===== config.mk =====
export PLATFORM = ihp-sg13g2
export DESIGN_NAME = pwl_stim_seq
export DESIGN_NICKNAME = d
export VERILOG_FILES = /design/src/rtl/pwl_pkg.sv /design/src/rtl/pwl_seg_table.sv /design/src/rtl/pwl_stim_seq.sv
export SDC_FILE = /design/constraint.sdc
export NUM_CORES = 1
export LEC_CHECK = 0
export BUFFER_PORTS_ARGS = -buffer_cell sg13g2_buf_4
export CAP_MARGIN = 40
export CORE_ASPECT_RATIO = 1.5
export CORE_UTILIZATION = 35
export CTS_CLUSTER_DIAMETER = 100
export DETAILED_ROUTE_END_ITERATION = 10
export PLACE_DENSITY_LB_ADDON = 0.3
export RECOVER_POWER = 25
export SYNTH_ARGS = -nofsm -noshare
export SYNTH_HDL_FRONTEND = slang
export SYNTH_SLANG_ARGS = --single-unit

===== constraint.sdc =====
create_clock -name clk -period 3.1 [get_ports clk]
set_clock_uncertainty 0.2 [all_clocks]
set_input_delay 0.465 -clock clk [delete_from_list [all_inputs] [get_ports clk]]
set_output_delay 0.465 -clock clk [all_outputs]
set_load 0.1 [all_outputs]

===== src/rtl/pwl_pkg.sv =====
// Shared types and default sizes for the piecewise-linear stimulus sequencer.
package pwl_pkg;

  localparam int DEF_DEPTH = 8;
  localparam int DEF_VW    = 16;
  localparam int DEF_CW    = 16;

  typedef enum logic [1:0] {
    IDLE = 2'd0,
    RUN  = 2'd1,
    DONE = 2'd2
  } pwl_state_e;

  // One table entry: amplitude code and how many accepted samples it lasts.
  typedef struct packed {
    logic signed [DEF_VW-1:0] val;
    logic        [DEF_CW-1:0] dur;
  } pwl_seg_t;

endpackage


===== src/rtl/pwl_seg_table.sv =====
// Segment register file: one synchronous write port, one asynchronous read port.
module pwl_seg_table
  import pwl_pkg::*;
#(
  parameter int DEPTH = DEF_DEPTH,
  parameter int VW    = DEF_VW,
  parameter int CW    = DEF_CW
) (
  input  logic                     clk,
  input  logic                     rst_n,
  input  logic                     i_wrEn,
  input  logic [$clog2(DEPTH)-1:0] i_wrAddr,
  input  logic [VW-1:0]            i_wrVal,
  input  logic [CW-1:0]            i_wrDur,
  input  logic [$clog2(DEPTH)-1:0] i_rdIdx,
  output logic [VW-1:0]            o_rdVal,
  output logic [CW-1:0]            o_rdDur
);

  logic [VW-1:0] r_val [DEPTH];
  logic [CW-1:0] r_dur [DEPTH];

  // Every entry clears on reset so a fresh run always starts from known data.
  always_ff @(posedge clk or negedge rst_n) begin
    if (!rst_n) begin
      for (int i = 0; i < DEPTH; i++) begin
        r_val[i] <= '0;
        r_dur[i] <= '0;
      end
    end else if (i_wrEn) begin
      r_val[i_wrAddr] <= i_wrVal;
      r_dur[i_wrAddr] <= i_wrDur;
    end
  end

  assign o_rdVal = r_val[i_rdIdx];
  assign o_rdDur = r_dur[i_rdIdx];

endmodule


===== src/rtl/pwl_stim_seq.sv =====
// Piecewise-constant stimulus sequencer: walks a segment table and streams
// amplitude codes downstream over a valid/ready handshake.
module pwl_stim_seq
  import pwl_pkg::*;
#(
  parameter int DEPTH = DEF_DEPTH,
  parameter int VW    = DEF_VW,
  parameter int CW    = DEF_CW
) (
  input  logic                     clk,
  input  logic                     rst_n,
  input  logic                     wr_en,
  input  logic [$clog2(DEPTH)-1:0] wr_addr,
  input  logic [VW-1:0]            wr_val,
  input  logic [CW-1:0]            wr_dur,
  input  logic [$clog2(DEPTH):0]   nseg,
  input  logic                     loop,
  input  logic                     start,
  input  logic                     stop,
  output logic [VW-1:0]            out_val,
  output logic                     out_valid,
  input  logic                     out_ready,
  output logic                     busy,
  output logic                     done
);

  localparam int AW = $clog2(DEPTH);

  pwl_state_e      r_state, w_nState;
  logic [AW-1:0]   r_seg, w_nSeg;
  logic [CW-1:0]   r_cnt, w_nCnt;
  logic [AW:0]     r_nseg, w_nNseg;
  logic            r_loop, w_nLoop;
  logic [VW-1:0]   r_holdVal, w_nHold;

  logic [VW-1:0]   w_rdVal;
  logic [CW-1:0]   w_rdDur;
  logic [CW-1:0]   w_cntMax;
  logic [AW:0]     w_nsegClamped;
  logic            w_tblWrEn;
  logic            w_xfer;
  logic            w_lastCnt;
  logic            w_lastSeg;
  logic            w_startOk;

  assign w_tblWrEn = wr_en && (r_state != RUN);

  pwl_seg_table #(
    .DEPTH (DEPTH),
    .VW    (VW),
    .CW    (CW)
  ) u_table (
    .clk      (clk),
    .rst_n    (rst_n),
    .i_wrEn   (w_tblWrEn),
    .i_wrAddr (wr_addr),
    .i_wrVal  (wr_val),
    .i_wrDur  (wr_dur),
    .i_rdIdx  (r_seg),
    .o_rdVal  (w_rdVal),
    .o_rdDur  (w_rdDur)
  );

  // A zero duration is treated as one sample so every segment is emitted.
  assign w_cntMax      = (w_rdDur == '0) ? '0 : (w_rdDur - CW'(1));
  assign w_lastCnt     = (r_cnt == w_cntMax);
  assign w_lastSeg     = (({1'b0, r_seg} + (AW+1)'(1)) == r_nseg);
  assign w_xfer        = (r_state == RUN) && out_ready;
  assign w_startOk     = start && !stop && (nseg != '0);
  assign w_nsegClamped = (nseg > (AW+1)'(DEPTH)) ? (AW+1)'(DEPTH) : nseg;

  always_comb begin
    w_nState = r_state;
    w_nSeg   = r_seg;
    w_nCnt   = r_cnt;
    w_nNseg  = r_nseg;
    w_nLoop  = r_loop;
    w_nHold  = r_holdVal;
    unique case (r_state)
      IDLE: begin
        if (w_startOk) begin
          w_nState = RUN;
          w_nSeg   = '0;
          w_nCnt   = '0;
          w_nNseg  = w_nsegClamped;
          w_nLoop  = loop;
        end
      end
      RUN: begin
        if (stop) begin
          w_nState = IDLE;
          w_nSeg   = '0;
          w_nCnt   = '0;
          w_nHold  = '0;
        end else if (w_xfer) begin
          if (w_lastCnt) begin
            w_nCnt = '0;
            if (w_lastSeg) begin
              if (r_loop) begin
                w_nSeg = '0;
              end else begin
                w_nState = DONE;
                w_nHold  = w_rdVal;
              end
            end else begin
              w_nSeg = r_seg + AW'(1);
            end
          end else begin
            w_nCnt = r_cnt + CW'(1);
          end
        end
      end
      DONE: begin
        if (stop) begin
          w_nState = IDLE;
          w_nSeg   = '0;
          w_nCnt   = '0;
          w_nHold  = '0;
        end else if (w_startOk) begin
          w_nState = RUN;
          w_nSeg   = '0;
          w_nCnt   = '0;
          w_nNseg  = w_nsegClamped;
          w_nLoop  = loop;
        end
      end
      default: begin
        w_nState = IDLE;
      end
    endcase
  end

  always_ff @(posedge clk or negedge rst_n) begin
    if (!rst_n) begin
      r_state   <= IDLE;
      r_seg     <= '0;
      r_cnt     <= '0;
      r_nseg    <= '0;
      r_loop    <= 1'b0;
      r_holdVal <= '0;
    end else begin
      r_state   <= w_nState;
      r_seg     <= w_nSeg;
      r_cnt     <= w_nCnt;
      r_nseg    <= w_nNseg;
      r_loop    <= w_nLoop;
      r_holdVal <= w_nHold;
    end
  end

  // Writes are blocked in RUN, so the entry under r_seg is stable while offered.
  assign out_val   = (r_state == RUN) ? w_rdVal : r_holdVal;
  assign out_valid = (r_state == RUN);
  assign busy      = (r_state == RUN);
  assign done      = (r_state == DONE);

endmodule


Yosys cells after proc, flatten, opt, wreduce, memory -nomap -nowiden --
Cells that the tools add are included.
Operators by class: reductions and logical operators 17, add/sub/neg operators 4, muxes and demuxes 48, bitwise operators 2, $lt $le $gt $ge 4, equal/unequal tests 12
Operators by type and width (count):
- $mux W16 | 18
- $bwmux W128 | 2
- $bmux W16 S3 | 2
- $demux W16 S3 | 1
- $pmux W16 S3 | 1
- $pmux W16 S2 | 1
- $mux W3 | 7
- $add A16 B1 Y16 const B | 1
- $eq A16 B16 Y1 | 1
- $logic_not A16 Y1 | 1
- $sub A16 B1 Y16 const B | 1
- $mux W2 | 7
- $mux W4 | 3
- $ne A3 B2 Y1 const B | 3
- $pmux W3 S3 | 1
- $ge A4 B4 Y1 const B | 2
- $not A3 Y4 | 2
- $pmux W4 S2 | 1
- $reduce_and A4 Y1 | 2
- $pmux W2 S3 | 1
- $reduce_and A6 Y1 | 1
- $logic_and A1 B1 Y1 | 5
- $add A3 B1 Y4 const B | 1
- $eq A4 B4 Y1 | 1
- other kinds (17) | 21
Word-level totals: word-level logic and storage cells 109, register bits 298, output and inout port bits 19

Logic depth before layout (Yosys ltp) --
Gate-level depths: netlist of the first run.
word-level depth 11, gate-level depth with buffers 19

Cells and area by module --
From an unflattened synthesis of the first run, not the netlist that was laid out.
Unflattened totals: cells, all modules 1142, area total of the unflattened synthesis 27907.0 sq um
Modules (own cells, without submodules):
- pwl_seg_table | times used 1, cells an instance 699, area an instance 21502.5 sq um
- pwl_stim_seq | times used 1, cells an instance 443, area an instance 6404.6 sq um

Worst setup path after synthesis of the first run --
No wires, ideal clock.
path kind reg-to-reg, from register r_seg[0], to register r_holdVal[10], setup slack 528 ps, period minus slack after synthesis 2572 ps, stages on the path, launching flop included 17, arrival 2251 ps, setup time 121 ps, path through dfrbpq_1 > buf_16 > buf_16 > mux4_1 > mux2_2 > nor4_2 > nand4_1 > buf_4 > nor4_2 > nor4_1 > nor4_2 > and4_1 > buf_8 > and4_1 > buf_8 > buf_16 > o21ai_1
Between the ends: word-level cells in the longest chain between the ends 10, elaborated cells between the ends (all ways) 22, classes of those cells 2 x add/sub; 4 x eq/ne; 13 x mux; 1 x bitwise; 2 x reduce/logical
RTL lines:
- start: declaration | line pwl_stim_seq.sv:30 | logic [AW-1:0] r_seg, w_nSeg;
- start signal: assignment | line pwl_stim_seq.sv:143 | r_seg <= w_nSeg;
- parallel branches: the longest is 10 deep, another holds $sub A16 B1 Y16
- end signal: assignment | line pwl_stim_seq.sv:147 | r_holdVal <= w_nHold;
- end: declaration | line pwl_stim_seq.sv:34 | logic [VW-1:0] r_holdVal, w_nHold;
Several ways; the timed one is not identified. The select of a mux whose other input is x is not followed. A chain may end at the register's enable or synchronous reset.

Worst setup path in the final report of the first run --
from register r_seg[2], to register r_holdVal[13]
The elaborated chain is that of the path after synthesis.

==> reports/metrics.yaml, run 1 <==
die:
  pin_count: 65
  start_util_pct: 35.3
  dieArea_um2: 99600
  tap_cells: 0
  dieWidth_um: 264
  core_um2: 77600
  rows: 90
  dieHeight_um: 378
layout:
  syn_to_final_growth_pct: 12.2
  final_net_count: 1362
  drive_gt1_share_pct: 12.8
  instances_no_fill: 1318
  n_antenna_cell: 0
route:
  wl_metal3_mm: 23.2
  viasPerCell: 7.30
  metal4_length_mm: 1.45
  drt_first_iter_violations: 656
  routed_wl_mm: 52.3
  wl_metal2_mm: 27.6
  route.detailed.drc: 0
  wire_per_inst_um: 39.7
  ant_nets: 0
  num_vias: 9624
  dr.pass1.iters: 5
worst_setup_path:
  cp_max_fo: 8
  critPathMaxStageDelay_ns: 0.25
  arrival_ns: 2.85
  crit_chain: "buf_8 > buf_2 > mux4_1 > mux2_1 > nor4_2 > buf_1 > and3_1 > nand2_1 > a221oi_1 > and4_1 > and4_1 > buf_2 > buf_8 > buf_2 > nand3_1 > o21ai_1"
  worstReg2RegEnd: "r_holdVal[13]$_DFFE_PN0P_"
  r2r_setup_slack_ns: 0.18
  worstSetupPathType: "flip-flop to flip-flop"
  crit_required_ns: 3.03
  cp_slowest_cell: "nor4_2"
  worstRegToRegCells: 16
  crit_top_cell: "buf_2"
  worstSetupStartpointType: "flip-flop"
  cp-end-kind: "flip-flop"
  r2r-start: "r_seg[2]$_DFFE_PN0P_"
clock_tree:
  clockRootBuffer: "buf_16"
  ctsHoldBuffers: 0
  cts_buffers: 47
  clock_latency_ns: 0.27
  cts.clk_slew.worst_paths_ns: 0.03
  htreeDepth: 3
  cts_buffer_depth: 3
  clkSinkCount: 298
  cts_tree: "built"
placement:
  place_congestion: 0.483
  portBuffers: 64
  post-place-ws_ns: 0.0375
  post-dp-hpwl_mm: 38.9
  dp_cells: 1259
synthesis:
  ys_seq_area_share_pct: 53.2
  yosysTopAreaCell: "dfrbpq_1"
  synth_flop_cell: "dfrbpq_1"
  synthCells: 1159
  yosysWarnings: 1
  synth_area_um2: 27400
  synth_area_leaders: "dfrbpq_1 53%, mux2_1 21%, mux4_1 8.5%, buf_1 2.7%, nand3_1 1.1%"
  synth.distinct_cells: 35
  synth_top_area_share_pct: 53.2
  syn-num-nets: 1205
  synth-seq-cells: 298
  synth_area_per_cell_um2: 23.7
sta:
  setup_viol: 0
  fin_ws_ns: 0.182
  period_needed_ns: 2.92
  fmax_mhz: 343
  final_hold_viol_count: 0
  tightest_slew_ns: 0.565
  drv_fanout: 0
  maxSlewHeadroom_pct: 77.5
  whs_ns: 0.0912
  tns_ns: 0
  final-max-slew-violation-count: 0
  fin_crit_sh_pct: 94.1
global_route:
  grt_pass1_wl_mm: 79.5
  grt_usage_pct: 6.97
  first_global_vias: 10400
  overflow: 0
  grt_start_max_net_pins: 9
  antenna_found_initial: 0
job:
  drv_cap: 0
pwr:
  p_leak_nw: 3160
  comb_power_share_pct: 13.5
  p_per_area_nw_per_um2: 386
  pwr-share-clk_pct: 29.7
  pwr-share-seq_pct: 56.8
  switchingPower_mw: 2.21
  p_sw_share_pct: 18.6
  p_int_mw: 9.66
  ir_worst_vdd_uv: 5820
hold_path:
  min_path_cells: 2
  hold_class: "flip-flop to flip-flop"
  min-delay-start: "r_holdVal[10]$_DFFE_PN0P_"
  worst_hold_path.endpoint: "r_holdVal[10]$_DFFE_PN0P_"
outcome:
  outcome: "complete, no violations"
cell usage in the layout, fill, tap and decap left out, types with 5 or more instances in the layout:
| master | instances |
|---|---|
| nor2_1 | 35 |
| nor4_1 | 13 |
| buf_4 | 69 |
| or2_1 | 7 |
| nand3_1 | 33 |
| nand4_1 | 7 |
| buf_8 | 5 |
| mux4_1 | 61 |
| o21ai_1 | 32 |
| buf_2 | 30 |
| inv_1 | 24 |
| nor3_1 | 19 |
| or3_1 | 14 |
| nor2b_1 | 12 |
| a21o_1 | 11 |
| a22oi_1 | 17 |
| a21oi_1 | 10 |
| buf_1 | 132 |
| buf_16 | 50 |
| nand2b_1 | 18 |
| and2_1 | 13 |
| and4_1 | 6 |
| mux2_1 | 311 |
| nand2_1 | 41 |
| and3_1 | 5 |
| nor4_2 | 7 |
| a221oi_1 | 12 |
| dfrbpq_1 | 297 |
| xnor2_1 | 14 |
stage by stage:
step | utilization (%) | cell area (um^2) | total power [mW]
floorplan | - | 27400 | 7.91
finish | 39.7 | 30800 | 11.9
global route | 39.7 | 30800 | 12.3
global placement | 36.6 | 28400 | 8.36
CTS | 39.5 | 30700 | 11.9
detailed placement | 36.6 | 28400 | 8.38
Yosys cell counts, types with 17 or more instances:
library cell,number
nand2_1,41
nor2_1,35
a22oi_1,17
nand2b_1,18
buf_1,101
o21ai_1,32
mux2_1,312
inv_1,23
nand3_1,33
dfrbpq_1,298
nor3_1,20
mux4_1,61
cells by family (layout without fill, tap and decap cells):
| logic type | count (synthesis) | count (layout) | synth area share, % |
|---|---|---|---|
| AO/OA/AOI/OAI | 82 | 82 | 3.21 |
| buffers and inverters | 152 | 311 | 5.28 |
| AND/OR/NAND/NOR | 237 | 237 | 8.21 |
| flip-flops | 298 | 298 | 53.2 |
| multiplexers | 375 | 375 | 29.3 |
| XOR/XNOR | 15 | 15 | 0.794 |
flip-flops by register name (all words and copies together) (netlist names):
name	flops
r_holdVal	16
r_nseg	4
u_table.r_dur	128
r_cnt	16
r_loop	1
r_seg	3
r_state	2
u_table.r_val	128
critical path, delay by kind of cell (launching register included):
family | cells | cell delay [ns]
simple gates | 6 | 1.02
compound gates | 2 | 0.23
flops | 1 | 0.24
mux | 2 | 0.37
buf+inv | 6 | 0.71
metal layers:
metal | part of all wire (%) | track usage [%] | up-vias
Metal1 | - | - | 4822
Metal2 | 53 | 17.4 | 4613
Metal3 | 44 | 10.9 | 189
Metal4 | 2.8 | 0.141 | 0
Metal5 | 0 | 0 | -
power groups by stage:
stage / logic [mW] / clock network, mW / registers (mW)
floorplan: 1.26 / 0 / 6.65
global placement: 1.57 / 0 / 6.79
detailed placement: 1.58 / 0 / 6.80
CTS: 1.59 / 3.55 / 6.76
global route: 1.74 / 3.70 / 6.83
finish: 1.60 / 3.53 / 6.74
area by class of cell:
cell class	count	area (um^2)
Multi-Input combinational cell	709	11400
Sequential cell	298	14600
Timing Repair Buffer	236	2350
Inverter	24	136
Fill cell	4517	46800
Clock buffer	50	2270
Clock inverter	1	5.44
timing repair:
| item | in CTS | in global routing |
|---|---|---|
| pin swaps | 0 | 4 |
| hold endpoints to repair | 0 | 0 |
| resized for setup | 2 | 11 |
| setup endpoints to repair | 6 | 38 |
| setup buffers | 0 | 8 |
how the worst max path moves through the flow:
stage	start	cells after the start	endpoint
floorplan	r_seg[0]$_DFFE_PN0P_	16	r_holdVal[10]$_DFFE_PN0P_
global placement	r_seg[0]$_DFFE_PN0P_	13	r_seg[2]$_DFFE_PN0P_
detailed placement	r_seg[0]$_DFFE_PN0P_	13	r_seg[2]$_DFFE_PN0P_
CTS	r_seg[0]$_DFFE_PN0P_	14	r_holdVal[13]$_DFFE_PN0P_
global route	r_seg[0]$_DFFE_PN0P_	16	r_cnt[7]$_DFFE_PN0P_
finish	r_seg[2]$_DFFE_PN0P_	16	r_holdVal[13]$_DFFE_PN0P_
No activity file was read; power rests on OpenSTA's default activity.
==> inputs of run 2 (changes only) <==
CORE_MARGIN = 22   (was default)
CTS_BUF_LIST = sg13g2_buf_4 sg13g2_buf_8 sg13g2_buf_16   (was default)
==> run 2 against run 1 <==
  * Maximum frequency is essentially flat
  * Largest power group unchanged
  * Via count shrank 0.27%
  * Utilization is essentially flat
==> reports/metrics.yaml, run 2 (synthesized netlist as in run 1, its figures left out) <==
outcome:
  outcome: "complete, no violations"
placement:
  portBuffers: 64  # unchanged
  place_congestion: 0.493  # +2.2%
  post-dp-hpwl_mm: 39.4  # +1.4%
route:
  dr.pass1.iters: 5  # unchanged
  num_vias: 9598  # -0.27%
  viasPerCell: 7.30  # about the same
  wire_per_inst_um: 40.3  # +1.6%
  drt_first_iter_violations: 540  # -18%
  route.detailed.drc: 0  # unchanged
  routed_wl_mm: 53.0  # +1.3%
  ant_nets: 0  # unchanged
job:
  drv_cap: 0  # unchanged
global_route:
  overflow: 0  # unchanged
  antenna_found_initial: 0  # unchanged
  first_global_vias: 10500  # +0.83%
  grt_start_max_net_pins: 9  # unchanged
  grt_pass1_wl_mm: 80.3  # +1.0%
  grt_usage_pct: 6.69  # -0.28 points
layout:
  layout_commonest_cell: "mux2_1"
  nFillCells: 4517  # unchanged
  syn_to_final_growth_pct: 12.1
  reg.largest.list: "u_table.r_dur: 128 flops, u_table.r_val: 128 flops"
  final_cell_mix: "312 x mux2_1, 296 x dfrbpq_1, 125 x buf_1"
  post-route-util_pct: 39.6  # -0.040 points
  drive_gt1_share_pct: 13.1  # +0.27 points
  final_net_count: 1358  # -0.29%
  n_antenna_cell: 0  # unchanged
clock_tree:
  cts_tree: "built"
  cts_buffer_depth: 3  # unchanged
  clock_latency_ns: 0.27  # about the same
  cts.clk_slew.worst_paths_ns: 0.03  # about the same
  clkSinkCount: 298  # unchanged
  clockRootBuffer: "buf_16"
  htreeDepth: 3  # unchanged
  cts_buffers: 47  # unchanged
worst_setup_path:
  cp_max_fo: 8  # unchanged
  arrival_ns: 2.86  # about the same
  crit_required_ns: 3.05  # +0.02 ns
  cp-end-kind: "flip-flop"
  worstSetupStartpointType: "flip-flop"
  worstSetupPathType: "flip-flop to flip-flop"
sta:
  tightest_slew_ns: 0.725  # +0.160 ns
  whs_ns: 0.0940  # +0.00273 ns
  fin_crit_sh_pct: 94.1  # about the same
  period_needed_ns: 2.92  # -0.000394 ns
  final-max-slew-violation-count: 0  # unchanged
  drv_fanout: 0  # unchanged
  fmax_mhz: 343  # about the same
  final_hold_viol_count: 0  # unchanged
  tns_ns: 0  # unchanged
  setup_viol: 0  # unchanged
  rsz0062_at_grt: "false"
  maxSlewHeadroom_pct: 71.1  # -6.4 points
die:
  start_util_pct: 35.3  # unchanged
  core_um2: 77600  # unchanged
  rows: 90  # unchanged
  dieWidth_um: 273  # +3.4%
  tap_cells: 0  # unchanged
  dieArea_um2: 105000  # +5.9%
  dieHeight_um: 387  # +2.4%
  pin_count: 65  # unchanged
pwr:
  p_leak_nw: 3170  # +0.23%
  ir_worst_vdd_uv: 4860  # -16%
  p_per_area_nw_per_um2: 385  # -0.31%
hold_path:
  hold_class: "flip-flop to flip-flop"
==> run 2: through the flow <==
step           setup WS, ns  total power, mW  instances  area (um^2)
2_1_floorplan         0.528             7.91       1159        27400
3_3_place_gp         0.0719             8.36       1263        28500
3_5_place_dp         0.0370             8.39       1263        28500
4_1_cts             0.00943             11.9       1314        30700
5_1_grt             0.00188             12.2       1314        30700
6_report              0.182             11.8       1314        30700
==> run 2: critical path, stage by stage, from the launching register on <==
cell	delay, ns
dfrbpq_1	0.23
buf_4	0.18
buf_1	0.15
mux4_1	0.25
mux2_1	0.17
or3_2	0.24
nor2b_1	0.11
xnor2_1	0.12
a221oi_1	0.17
and4_1	0.22
and4_1	0.20
buf_2	0.17
buf_8	0.12
buf_1	0.11
or3_1	0.11
a22oi_1	0.05
==> run 2: area by class of cell <==
class / instances / area [um^2] / share of cell area [%]
clock inverter: 2 / 18.1 / 0.0590
inverter: 24 / 136 / 0.443
clock buffer: 49 / 2220 / 7.23
multi-input combinational: 709 / 11400 / 37.1
timing repair buffer: 232 / 2370 / 7.70
sequential: 298 / 14600 / 47.5
==> run 2: final timing paths <==
| path | depth (start not counted) | start | slack, ns | end |
|---|---|---|---|---|
| min in group asynchronous | 2 | rst_n | 0.49 | u_table.r_val[45]$_DFFE_PN0P_ |
| worst max register to register | 15 | r_seg[1]$_DFFE_PN0P_ | 0.18 | r_cnt[4]$_DFFE_PN0P_ |
| worst min-delay path | 2 | r_holdVal[8]$_DFFE_PN0P_ | 0.09 | r_holdVal[8]$_DFFE_PN0P_ |
| max in group asynchronous | 5 | rst_n | 1.44 | u_table.r_val[94]$_DFFE_PN0P_ |
| worst min register to register | 2 | r_holdVal[8]$_DFFE_PN0P_ | 0.09 | r_holdVal[8]$_DFFE_PN0P_ |
| worst max-delay path | 15 | r_seg[1]$_DFFE_PN0P_ | 0.18 | r_cnt[4]$_DFFE_PN0P_ |
==> run 2: metal layers <==
metal   wire, um  GRT usage, %  up-vias  part of all wire [%]
Metal1         -             -     4812                     -
Metal2     28400          16.7     4627                    54
Metal3     23600          10.6      159                    45
Metal4      1040        0.0573        0                   2.0
Metal5         0             0        -                     0
==> run 2: repair_timing <==
item | 4_1_cts | 5_1_grt
setup buffers | 0 | 0
setup endpoints to repair | 0 | 35
hold buffers | 0 | 0
gates resized for setup | 0 | 15
==> run 2: power by group <==
part	internal [mW]	switching, mW
Clock	2.30	1.17
Combinational	0.897	0.699
Sequential	6.41	0.343
==> inputs of run 3 (changes only) <==
ABC_AREA = 1   (was default)
CTS_BUF_LIST = sg13g2_buf_16   (was sg13g2_buf_4 sg13g2_buf_8 sg13g2_buf_16)
==> run 3 against run 2 <==
  * Non-clock buffer count up 102
  * Via count rose by 36%
  * Utilization grew 1.5 points
  * Maximum frequency grew 0.59%
  * Synthesized cell count is 48% higher
  * First-iteration DRC count rose by 34%
  * Critical path depth is 11 higher
  * Global-route usage rose by 0.73 points
  * Clock power increased by 2%
  * Largest power group unchanged
  * Cell area up 1.5%
  * Critical path type unchanged
  * Critical endpoint is now r_holdVal[15]$_DFFE_PN0P_
==> reports/metrics.yaml, run 3 <==
sta:
  fin_crit_sh_pct: 93.6  # -0.55 points
  fmax_mhz: 345  # +0.59%
  fin_ws_ns: 0.199  # +0.0171 ns
  period_needed_ns: 2.90  # -0.0171 ns
  final-max-slew-violation-count: 0  # unchanged
  drv_fanout: 0  # unchanged
  maxSlewHeadroom_pct: 78.0  # +6.9 points
  final_hold_viol_count: 0  # unchanged
  setup_viol: 0  # unchanged
  tightest_slew_ns: 0.553  # -0.172 ns
global_route:
  grt_pass1_wl_mm: 89.6  # +11%
  overflow: 0  # unchanged
  grt_start_max_net_pins: 9  # unchanged
  antenna_found_initial: 0  # unchanged
  grt_usage_pct: 7.42  # +0.73 points
  first_global_vias: 12600  # +20%
synthesis:
  synthCells: 1715  # +48%
  synth-seq-cells: 298  # unchanged
  synthTopCellsByCount: "402 x nand2_1, 309 x o21ai_1, 298 x dfrbpq_1, 112 x nand3_1, 96 x nand2b_1"
  synth_area_leaders: "dfrbpq_1 55%, nand2_1 11%, o21ai_1 10%, nand3_1 3.8%, nand2b_1 3.3%"
  ys_seq_area_share_pct: 54.6  # +1.4 points
  yosysWarnings: 1  # unchanged
  synth_top_area_share_pct: 54.6  # +1.4 points
  yosysTopAreaCell: "dfrbpq_1"
  synth_flop_cell: "dfrbpq_1"
  synth.most_common_cell: "nand2_1"
  synth_area_um2: 26700  # -2.5%
  synth_area_per_cell_um2: 15.6  # -34%
  synth.distinct_cells: 31  # -11%
  syn-num-nets: 1761  # +46%
worst_setup_path:
  worstRegToRegCells: 26  # +11
  crit_top_cell: "nand2_2"
  worstSetupStartpointType: "flip-flop"
  path_buf_inv: 7  # +2
  crit_required_ns: 3.06  # about the same
  critPathMaxStageDelay_ns: 0.20  # -0.05 ns
  cp_max_fo: 8  # unchanged
  arrival_ns: 2.86  # about the same
  cp-end-kind: "flip-flop"
  cp_slowest_cell: "dfrbpq_2"
  cpLargestDelayFamily: "simple AND/OR/NAND/NOR gates"
  worstSetupPathType: "flip-flop to flip-flop"
  crit_cells: 26  # +11
route:
  routed_wl_mm: 58.8  # +11%
  viasPerCell: 6.59  # -9.8%
  route.detailed.drc: 0  # unchanged
  drt_first_iter_violations: 725  # +34%
  ant_nets: 0  # unchanged
  dr.pass1.iters: 4  # -1
  num_vias: 13000  # +36%
  wire_per_inst_um: 29.7  # -26%
clock_tree:
  clock_latency_ns: 0.27  # about the same
  cts_tree: "built"
  cts_buffer_depth: 3  # unchanged
  htreeDepth: 3  # unchanged
  cts.clk_slew.worst_paths_ns: 0.03  # about the same
  cts_buffers: 47  # unchanged
  clockRootBuffer: "buf_16"
  clkSinkCount: 298  # unchanged
die:
  tap_cells: 0  # unchanged
  core_um2: 75700  # -2.4%
  start_util_pct: 35.3  # -0.049 points
  dieArea_um2: 103000  # -2.2%
  dieHeight_um: 382  # -1.1%
  pin_count: 65  # unchanged
  dieWidth_um: 270  # -1.1%
  rows: 89  # -1.1%
placement:
  post-place-ws_ns: -0.101  # -0.138 ns
  place_congestion: 0.499  # +1.1%
  dp_cells: 1906  # +51%
  portBuffers: 64  # unchanged
  post-dp-hpwl_mm: 44.8  # +14%
layout:
  drive_gt1_share_pct: 11.0  # -2.1 points
  final_net_count: 2025  # +49%
  final_cell_mix: "392 x nand2_1, 309 x o21ai_1, 295 x dfrbpq_1"
  n_antenna_cell: 0  # unchanged
  reg.largest.list: "u_table.r_dur: 128 flops, u_table.r_val: 128 flops"
  instances_no_fill: 1980  # +51%
  syn_to_final_growth_pct: 16.6
  layout_commonest_cell: "nand2_1"
pwr:
  ir_worst_vdd_uv: 7810  # +61%
  p_leak_nw: 2970  # -6.3%
  p_per_area_nw_per_um2: 529  # +38%
hold_path:
  hold_class: "flip-flop to flip-flop"
  min_path_cells: 2  # unchanged
outcome:
  outcome: "complete, no violations"
job:
  drv_cap: 0  # unchanged
[run 3: cell types whose count changed in the layout (fill, tap and decap cells not counted), moves of 59 or more]
cell	change
mux4_1	-61
inv_1	+59
nand2b_1	+78
o21ai_1	+277
mux2_1	-307
buf_1	+98
nand2_1	+351
nand3_1	+79
[run 3: timing repair]
action	in CTS	in global routing
endpoints found under the setup margin	18	41
hold buffers	0	0
setup buffers	2	22
resized for setup	7	44
pin swaps	1	24
[run 3: cells by family after synthesis]
group / after synthesis / synth area share, %
flip-flops: 298 / 54.6
AO/OA/AOI/OAI: 409 / 14.5
buffers and inverters: 207 / 5.97
XOR/XNOR: 21 / 1.14
AND/OR/NAND/NOR: 775 / 23.5
multiplexers: 5 / 0.339
[run 3: power by group]
| group | total, mW | internal, mW | switching, mW |
|---|---|---|---|
| clock network | 3.53 | 2.35 | 1.18 |
| registers | 7.98 | 7.44 | 0.546 |
| logic | 4.99 | 1.83 | 3.16 |
[run 3: layout make-up]
class	count	area (um^2)
flip-flops and latches	298	14600
inverters	88	519
clock buffers	50	2270
fillers	4694	44600
multi-input cells	1210	10600
repair buffers	334	3160
[run 3: routing by layer]
| layer | global-route usage [%] | vias up | wire [um] |
|---|---|---|---|
| Metal5 | 0 | - | 0 |
| Metal3 | 10.4 | 352 | 23400 |
| Metal4 | 0 | 0 | 2260 |
| Metal2 | 20.2 | 6190 | 33200 |
| Metal1 | - | 6504 | - |
[run 3: final timing paths]
| check | startpoint | end | slack [ns] |
|---|---|---|---|
| hold / removal | u_table.r_val[35]$_DFFE_PN0P_ | u_table.r_val[35]$_DFFE_PN0P_ | 0.08 |
| setup reg to reg | r_seg[0]$_DFFE_PN0P_ | r_holdVal[15]$_DFFE_PN0P_ | 0.20 |
| min in group asynchronous | rst_n | u_table.r_val[64]$_DFFE_PN0P_ | 0.54 |
| max in group asynchronous | rst_n | r_state[0]$_DFFE_PN0P_ | 1.25 |
| setup / recovery | r_seg[0]$_DFFE_PN0P_ | r_holdVal[15]$_DFFE_PN0P_ | 0.20 |
| hold reg to reg | u_table.r_val[35]$_DFFE_PN0P_ | u_table.r_val[35]$_DFFE_PN0P_ | 0.08 |
[run 3: worst register-to-register path, stage delays in order (launching register included)]
cell and delay [ns]:
dfrbpq_2 0.20, buf_8 0.10, inv_8 0.04, buf_16 0.08, nor2_1 0.06, nor2_1 0.04, o21ai_1 0.05, nand2_2 0.07
nand2_2 0.05, nand3_1 0.13, nor3_2 0.12, nand4_1 0.16, nor3_2 0.18, nand4_1 0.14, buf_2 0.14, buf_8 0.10
o21ai_1 0.08, xnor2_1 0.13, nand3_1 0.10, nor2_2 0.10, nand2_2 0.06, nand2_2 0.07, nand3_1 0.11, buf_2 0.12
buf_8 0.09, nand2_2 0.03, nand2_2 0.04
[run 3: per-stage QoR]
| step | power, mW | setup TNS [ns] | utilization [%] | area, um^2 | hold slack, ns |
|---|---|---|---|---|---|
| 5_1_grt | 17.2 | -0.166 | 41.2 | 31200 | 0.0949 |
| 4_1_cts | 16.3 | 0 | 40.7 | 30800 | 0.0867 |
| 3_5_place_dp | 12.8 | -1.32 | 37.6 | 28500 | 0.0788 |
| 6_report | 16.5 | 0 | 41.2 | 31200 | 0.0835 |
| 2_1_floorplan | 11.2 | 0 | - | 26700 | 0.0657 |
| 3_3_place_gp | 12.7 | -0.0800 | 37.6 | 28500 | 0.0765 |
